==> src/rtl/gauss_ctrl_pkg.sv <==
// rtl/gauss_ctrl_pkg.sv - shared types and defaults for the Gaussian pipeline controller
//   state_e        : controller FSM states
//   CNT_W          : default width of all internal counters
//   PRIME_CNT_DEF  : default pipeline warm-up depth in pixels
//   FRAME_PIX_DEF  : default source pixels per frame
package gauss_ctrl_pkg;

  localparam int CNT_W         = 15;
  localparam int PRIME_CNT_DEF = 1612;
  localparam int FRAME_PIX_DEF = 19200;

  typedef enum logic [2:0] {
    ST_IDLE  = 3'd0,
    ST_PRIME = 3'd1,
    ST_RUN   = 3'd2,
    ST_FLUSH = 3'd3,
    ST_DONE  = 3'd4
  } state_e;

endpackage

==> src/rtl/gauss_pipe_ctrl.sv <==
// rtl/gauss_pipe_ctrl.sv - frame sequencer for a two-stage Gaussian pipeline
//   clk, rst       : clock and synchronous active-high reset
//   start          : single-cycle frame start request (honoured in IDLE only)
//   src_valid      : FWFT source has a pixel this cycle
//   src_rd_en      : pop the source pixel this cycle
//   pipe_en        : clock enable for both Gaussian stages
//   pipe_zero      : feed a zero pixel into the first stage (flush)
//   fifo_wr_en     : write the second-stage output to the output FIFO
//   fifo_full      : output FIFO full
//   busy           : high in every state except IDLE
//   done           : one-cycle pulse at frame completion
module gauss_pipe_ctrl
  import gauss_ctrl_pkg::*;
#(
  parameter int PRIME_CNT = PRIME_CNT_DEF,
  parameter int FRAME_PIX = FRAME_PIX_DEF,
  parameter int CNT_W     = gauss_ctrl_pkg::CNT_W
) (
  input  logic clk,
  input  logic rst,
  input  logic start,
  input  logic src_valid,
  output logic src_rd_en,
  output logic pipe_en,
  output logic pipe_zero,
  output logic fifo_wr_en,
  input  logic fifo_full,
  output logic busy,
  output logic done
);

  localparam logic [CNT_W-1:0] PRIME_LAST = CNT_W'(PRIME_CNT - 1);
  localparam logic [CNT_W-1:0] FRAME_LAST = CNT_W'(FRAME_PIX - 1);

  state_e           state_q, state_d;
  logic [CNT_W-1:0] in_cnt_q, in_cnt_d;
  logic [CNT_W-1:0] out_cnt_q, out_cnt_d;
  logic [CNT_W-1:0] fl_cnt_q, fl_cnt_d;
  logic             adv;

  always_ff @(posedge clk) begin
    if (rst) begin
      state_q   <= ST_IDLE;
      in_cnt_q  <= '0;
      out_cnt_q <= '0;
      fl_cnt_q  <= '0;
    end else begin
      state_q   <= state_d;
      in_cnt_q  <= in_cnt_d;
      out_cnt_q <= out_cnt_d;
      fl_cnt_q  <= fl_cnt_d;
    end
  end

  // Every output is a pure function of state and the current inputs so a
  // stall (no src_valid, or fifo_full) freezes pop, shift and write in the
  // same cycle. Counters only move on adv, so each stops at its terminal
  // value when the state leaves the phase that counts it.
  always_comb begin
    state_d    = state_q;
    in_cnt_d   = in_cnt_q;
    out_cnt_d  = out_cnt_q;
    fl_cnt_d   = fl_cnt_q;
    adv        = 1'b0;
    src_rd_en  = 1'b0;
    pipe_en    = 1'b0;
    pipe_zero  = 1'b0;
    fifo_wr_en = 1'b0;
    done       = 1'b0;
    busy       = (state_q != ST_IDLE);

    unique case (state_q)
      ST_IDLE: begin
        if (start) begin
          state_d   = ST_PRIME;
          in_cnt_d  = '0;
          out_cnt_d = '0;
          fl_cnt_d  = '0;
        end
      end
      // Warm-up: stage outputs are not yet meaningful, so the FIFO is never
      // written and fifo_full is irrelevant.
      ST_PRIME: begin
        adv       = src_valid;
        src_rd_en = adv;
        if (adv) begin
          in_cnt_d = in_cnt_q + 1'b1;
          if (in_cnt_q == PRIME_LAST) state_d = ST_RUN;
        end
      end
      ST_RUN: begin
        adv        = src_valid & ~fifo_full;
        src_rd_en  = adv;
        fifo_wr_en = adv;
        if (adv) begin
          in_cnt_d  = in_cnt_q + 1'b1;
          out_cnt_d = out_cnt_q + 1'b1;
          if (in_cnt_q == FRAME_LAST) state_d = ST_FLUSH;
        end
      end
      // Push zeros to drain the PRIME_CNT pixels still inside the pipeline.
      ST_FLUSH: begin
        pipe_zero  = 1'b1;
        adv        = ~fifo_full;
        fifo_wr_en = adv;
        if (adv) begin
          out_cnt_d = out_cnt_q + 1'b1;
          fl_cnt_d  = fl_cnt_q + 1'b1;
          if (fl_cnt_q == PRIME_LAST) state_d = ST_DONE;
        end
      end
      ST_DONE: begin
        done    = 1'b1;
        state_d = ST_IDLE;
      end
      default: state_d = ST_IDLE;
    endcase

    pipe_en = adv;
  end

endmodule

==> config.mk <==
export PLATFORM = asap7
export DESIGN_NAME = gauss_pipe_ctrl
export DESIGN_NICKNAME = d
export VERILOG_FILES = /design/src/rtl/gauss_ctrl_pkg.sv /design/src/rtl/gauss_pipe_ctrl.sv
export SDC_FILE = /design/constraint.sdc
export NUM_CORES = 1
export LEC_CHECK = 0
export ABC_AREA = 1
export BUFFER_PORTS_ARGS = -buffer_cell BUFx2_ASAP7_75t_R
export CORE_AREA = 1 1 7.7 11.2
export CORNER = WC
export CTS_CLUSTER_SIZE = 12
export DETAILED_ROUTE_END_ITERATION = 10
export DIE_AREA = 0 0 8.7 12.2
export PLACE_DENSITY = 0.87
export SLEW_MARGIN = 10
export SYNTH_ARGS = -nofsm -noshare
export SYNTH_HDL_FRONTEND = slang
export SYNTH_SLANG_ARGS = --single-unit
==> constraint.sdc <==
# times in ps, capacitances in fF
create_clock -name clk -period 412 [get_ports clk]
set_input_delay 61.8 -clock clk [delete_from_list [all_inputs] [get_ports clk]]
set_output_delay 61.8 -clock clk [all_outputs]
set_load 1 [all_outputs]
==> out/metrics.yaml, run 1 <==
synth:
  yosysMostFrequentCell: "NAND2x1"
  yosys_warnings: 1
  async_flop_share: 0
  ys_ff_latch: 33
  netlist_instances: 312
  ys_seq_area_frac: 0.263
  yosysTopAreaCell: "DFFHQNx1"
  synth-main-ff-cell: "DFFHQNx1"
  synth.area.top_cells: "DFFHQNx1 26%, NAND2x1 12%, NOR2x1 11%, AOI21x1 6.4%, OAI21x1 6.4%"
  syn_area_per_cell_um2: 0.117
  netlist_top_cells_count: "49 x NAND2x1, 46 x NOR2x1, 41 x INVx1, 33 x DFFHQNx1"
  synth.distinct_cells: 29
  syn_nets: 317
  synth_top_area_frac: 0.263
  netlist_area_um2: 36.6
floorplan:
  fp.dieH_um: 12.2
  start_util: 0.551
  rows: 37
  io_pins: 11
  coreArea_um2: 66.4
  die_area_um2: 106
  die_w_um: 8.70
cells_and_area:
  area_growth_pct: 21.4
  drive_above_1_share: 0.346
  num-fill-cells: 288
  final_util: 0.669
  stdcell_area_um2: 44.4
  final_nets: 380
  antennaDiodeCount: 0
grt:
  grt_usage: 0.0775
  grt_pass1_vias: 2566
  grt_pass1_wl_mm: 1.09
  grt_max_degree: 12
  grt-ovfl-total: 0
worst_setup_path:
  crit_path_end_kind: "output port"
  cp_max_fo: 5
  cp-start-kind: "flip-flop"
  r2r_cells: 9
  critPathArrivalTime_ps: 379
  cp.required_ps: 350
  worstSetupPathType: "flip-flop to output port"
clocking:
  clock_path_buffers: 2
  cts.clk_slew.worst_paths_ps: 52
  cts_root_buffer: "BUFx2"
  cts_max_level: 2
  cts_buffers: 5
  cts_sinks: 33
  clock_latency_ps: 79
  cts_tree: "built"
sta:
  slew_headroom: 0.664
  rsz0062_at_grt: "yes"
  finalCriticalPeriod_ps: 441
  slew_viol_final: 0
  skew_ps: 9.76
  finalHoldViolations: 0
  worst_slew_pin_slew_ps: 107
  setup-violations-final: 34
  clock.fmax_mhz: 2270
  worst_slack_ps: -29.2
  fin_crit_sh: 1.07
pwr:
  p_leak_nw: 558
  ir_drop_mv: 2.51
  powerDensity_nw_per_um2: 8110
drt:
  wl_per_cell_um: 1.49
  wl_um: 670
  avgViaCountPerCell: 5.98
  drt.antenna.violating_nets: 0
  dr.first_iter.drc_count: 25
  first_pass_iters: 3
  vias: 2693
  drt_drc_violations_left: 0
hold_path:
  hold_path_class: "input pin to flip-flop"
  holdPathStages: 2
status:
  violations: "negative setup slack"
  status: "complete, but fails checks"
job:
  max-cap-violations: 0
placement:
  hpwl_um: 504
  place_ws_ps: -6.09
  port_buffers: 10
  finalWeightedCongestion: 0.555
  placed_area_um2: 40.5
final cells by class:
cell class	instances	area, µm²	area share
clock buffer	8	0.802	0.0181
inverter	44	2.07	0.0467
multi-input combinational	225	24.0	0.542
sequential	33	9.64	0.217
tap	74	2.16	0.0486
timing repair buffer	66	5.67	0.128
sequential cells by signal, summed over array words and instances, names as in the netlist:
signal / cells
fl_cnt_q: 15
state_q: 3
in_cnt_q: 15
through the flow:
stage | cells | total power [W] | hold WS (ps) | setup TNS, ps
finish | 450 | 0.000360 | 13.5 | -562
global route | 450 | 0.000370 | 12.1 | -1016
CTS | 441 | 0.000337 | 13.5 | -161
detailed placement | 416 | 0.000261 | 91.4 | -15.5
global placement | 416 | 0.000258 | 89.3 | 0
floorplan | 312 | 0.000232 | 86.0 | 0
metal layers:
metal | vias up | GRT usage | wire (µm)
M1 | 1109 | - | -
M2 | 1468 | 0.140 | 222
M3 | 100 | 0.188 | 390
M4 | 16 | 0.0188 | 40
M5 | 0 | 0.0238 | 16
M6 | 0 | 0 | 0
M7 | - | 0 | 0
power breakdown:
group          switching, W  leakage (nW)  total [W]  internal, W
Combinational      0.000125           462   0.000223    0.0000977
Clock             0.0000260          12.7  0.0000504    0.0000245
Sequential       0.00000514          83.7  0.0000860    0.0000808
cells by family after synthesis:
family | after synthesis | synth area share
simple gates | 162 | 0.450
flops | 33 | 0.263
buf+inv | 54 | 0.0913
xor+xnor | 1 | 0.00439
compound gates | 62 | 0.191
path summary, 6_finish.rpt:
| kind | end | start | slack, ps |
|---|---|---|---|
| worst min register to register | in_cnt_q[7] | in_cnt_q[7] | 90 |
| worst max register to register | in_cnt_q[5] | state_q[0] | -28 |
| worst max-delay path | pipe_en | state_q[0] | -29 |
| worst min-delay path | in_cnt_q[3] | rst | 14 |
critical path: stages (launching register included):
cell and delay, ps:
DFFHQNx2 131, NAND3x2 41, NOR2x1 25, AO21x1 41, AO21x1 35, BUFx3 27
what timing repair did:
item,in CTS,in global routing
setup buffers,17,8
cloned,0,1
hold buffers,0,0
pin swaps,9,7
endpoints found under the setup margin,24,34
gates resized for setup,22,10
placed cells by master, fill, tap and decap left out, drive strengths merged:
| cell | Yosys | routed |
|---|---|---|
| NAND3 | 11 | 11 |
| AND3 | 16 | 16 |
| AO21 | 10 | 10 |
| OA211 | 1 | 1 |
| OR3 | 4 | 4 |
| OR2 | 1 | 1 |
| AOI211 | 3 | 3 |
| OA21 | 8 | 8 |
| AOI21 | 20 | 20 |
| AND2 | 14 | 14 |
| XOR2 | 1 | 1 |
| DFFHQN | 33 | 33 |
| AND4 | 1 | 1 |
| OAI21 | 20 | 20 |
| BUF | 10 | 74 |
| NAND2 | 55 | 55 |
| NOR3 | 5 | 5 |
| NOR2 | 55 | 55 |
| INV | 44 | 44 |
(Power assumes the default switching activity.)
==> run 2, diff against run 1 <==
--- a/config.mk
+++ b/config.mk
@@ -6,13 +6,13 @@
 export NUM_CORES = 1
 export LEC_CHECK = 0
 export ABC_AREA = 1
-export BUFFER_PORTS_ARGS = -buffer_cell BUFx2_ASAP7_75t_R
 export CORE_AREA = 1 1 7.7 11.2
 export CORNER = WC
 export CTS_CLUSTER_SIZE = 12
 export DETAILED_ROUTE_END_ITERATION = 10
 export DIE_AREA = 0 0 8.7 12.2
-export PLACE_DENSITY = 0.87
+export DONT_BUFFER_PORTS = 1
+export PLACE_DENSITY = 0.86
 export SLEW_MARGIN = 10
 export SYNTH_ARGS = -nofsm -noshare
 export SYNTH_HDL_FRONTEND = slang
==> run 2 against run 1 <==
  * The run still ends with negative setup slack unresolved
  * Sequential share of layout area rose by 0.60 points
  * Global-route usage rose by 0.58 points
  * Non-clock buffer count fell by 13
  * Largest cell class unchanged
  * Highest routed layer unchanged
==> out/metrics.yaml, run 2 (synthesis results as in run 1) <==
drt:
  drt_drc_violations_left: 0
  drt.antenna.violating_nets: 0
  vias: 2577
  wl_per_cell_um: 1.58
  wl_um: 689
  first_pass_iters: 4
  avgViaCountPerCell: 5.92
  dr.first_iter.drc_count: 36
clocking:
  cts_sinks: 33
  cts_root_buffer: "BUFx2"
  cts.clk_slew.worst_paths_ps: 49
  cts_tree: "built"
  clock_latency_ps: 78
  cts_buffers: 5
  cts_max_level: 2
  clock_path_buffers: 2
pwr:
  ir_drop_mv: 2.36
  p_total_w: 0.000343
  p_leak_nw: 533
  powerDensity_nw_per_um2: 7960
job:
  max-cap-violations: 0
grt:
  use_m3: 0.208
  use_m2: 0.145
  top_usage_layer: "M3"
  grt_max_degree: 10
  grt_usage: 0.0833
  grt_pass1_vias: 2600
  grt_pass1_wl_mm: 1.14
  grt_use_m4: 0.0200
  grt-ovfl-total: 0
worst_setup_path:
  path_cells: "BUFx3 -> NAND2x2 -> BUFx6f -> NOR2x2 -> AO21x1 -> AO21x1"
  cp_num_buf_inv: 2
  cp_max_fo: 3
  worstSetupPathType: "flip-flop to output port"
  cp.required_ps: 350
  max_stage_delay_ps: 100
  timing.critical_path.max_delay_family: "flip-flops"
  slowest_stage: "DFFHQNx1"
  critPathArrivalTime_ps: 363
  cp-start-kind: "flip-flop"
  cpMostUsedCell: "AO21x1"
  crit_path_end_kind: "output port"
cells_and_area:
  num-fill-cells: 321
  drive_above_1_share: 0.313
  final_nets: 367
  final_util: 0.650
  antennaDiodeCount: 0
  area_growth_pct: 18.0
  largestRegisters: "fl_cnt_q: 15 flops, in_cnt_q: 15 flops, state_q: 3 flops"
  final_cell_mix: "47 x NAND2x1, 43 x NOR2x1, 39 x INVx1, 39 x BUFx2, 33 x DFFHQNx1"
  layout_commonest_cell: "NAND2x1"
sta:
  setup-violations-final: 16
  worst_slew_pin_slew_ps: 97.8
  fin_crit_sh: 1.03
  worst_slack_ps: -13.2
  skew_ps: 8.02
  clock.fmax_mhz: 2350
  slew_viol_final: 0
  finalHoldViolations: 0
  slew_headroom: 0.694
  tns_ps: -130
  hold_ws_ps: 6.46
  finalCriticalPeriod_ps: 425
  rsz0062_at_grt: "yes"
floorplan:
  start_util: 0.551
  rows: 37
  io_pins: 11
  die_w_um: 8.70
  die_area_um2: 106
  fp.dieH_um: 12.2
  coreArea_um2: 66.4
placement:
  finalWeightedCongestion: 0.569
  hpwl_um: 532
  port_buffers: 0
  place_ws_ps: -3.77
hold_path:
  hold_path_class: "input pin to flip-flop"
status:
  status: "complete, but fails checks"
  violations: "negative setup slack"
==> run 2: worst register-to-register path: stages, from the launching register on <==
cell and delay (ps):
DFFHQNx1 100, BUFx3 43, BUFx3 31, NAND2x1 29
AOI21x1 25, NAND2x1 35, NOR2x2 48, NAND3x1 45
OAI21x1 29, NOR2x2 17
==> run 2: path summary, 6_finish.rpt <==
check / from / endpoint / slack (ps) / depth (start not counted)
setup / recovery: state_q[1] / pipe_en / -13 / 6
setup reg to reg: state_q[1] / fl_cnt_q[11] / -12 / 9
hold / removal: rst / state_q[2] / 6 / 2
hold reg to reg: in_cnt_q[7] / in_cnt_q[7] / 90 / 1
==> run 2: per-stage QoR <==
step,cells,area [µm²]
final,435,43.1
after global routing,435,43.1
after CTS,425,42.0
after detailed placement,408,40.0
after global placement,408,40.0
after floorplan,312,36.6
==> run 2: cell type report <==
class,instances,area [µm²],share of cell area
Timing Repair Buffer,53,4.69,0.109
Clock buffer,6,0.569,0.0132
Tap cell,74,2.16,0.0501
Inverter,44,2.04,0.0473
Sequential cell,33,9.62,0.223
Multi-Input combinational cell,225,24.0,0.557
==> run 2: what timing repair did <==
item / 4_1_cts / 5_1_grt
endpoints found under the hold margin: 5 / 1
hold buffers: 1 / 1
setup endpoints to repair: 10 / 32
setup buffers: 12 / 9
resized for setup: 16 / 8
pin swaps: 5 / 9
==> run 2: layer usage <==
metal	part of all wire	wire length, µm
M2	0.31	213
M3	0.61	422
M4	0.055	38
M5	0.022	15
M6	0	0
M7	0	0
==> run 2: report_power, final <==
group	leakage (nW)	switching, W	internal (W)
clock	8.96	0.0000245	0.0000177
sequential	83.1	0.00000258	0.0000805
combinational	441	0.000125	0.0000919
total	533	0.000153	0.000190
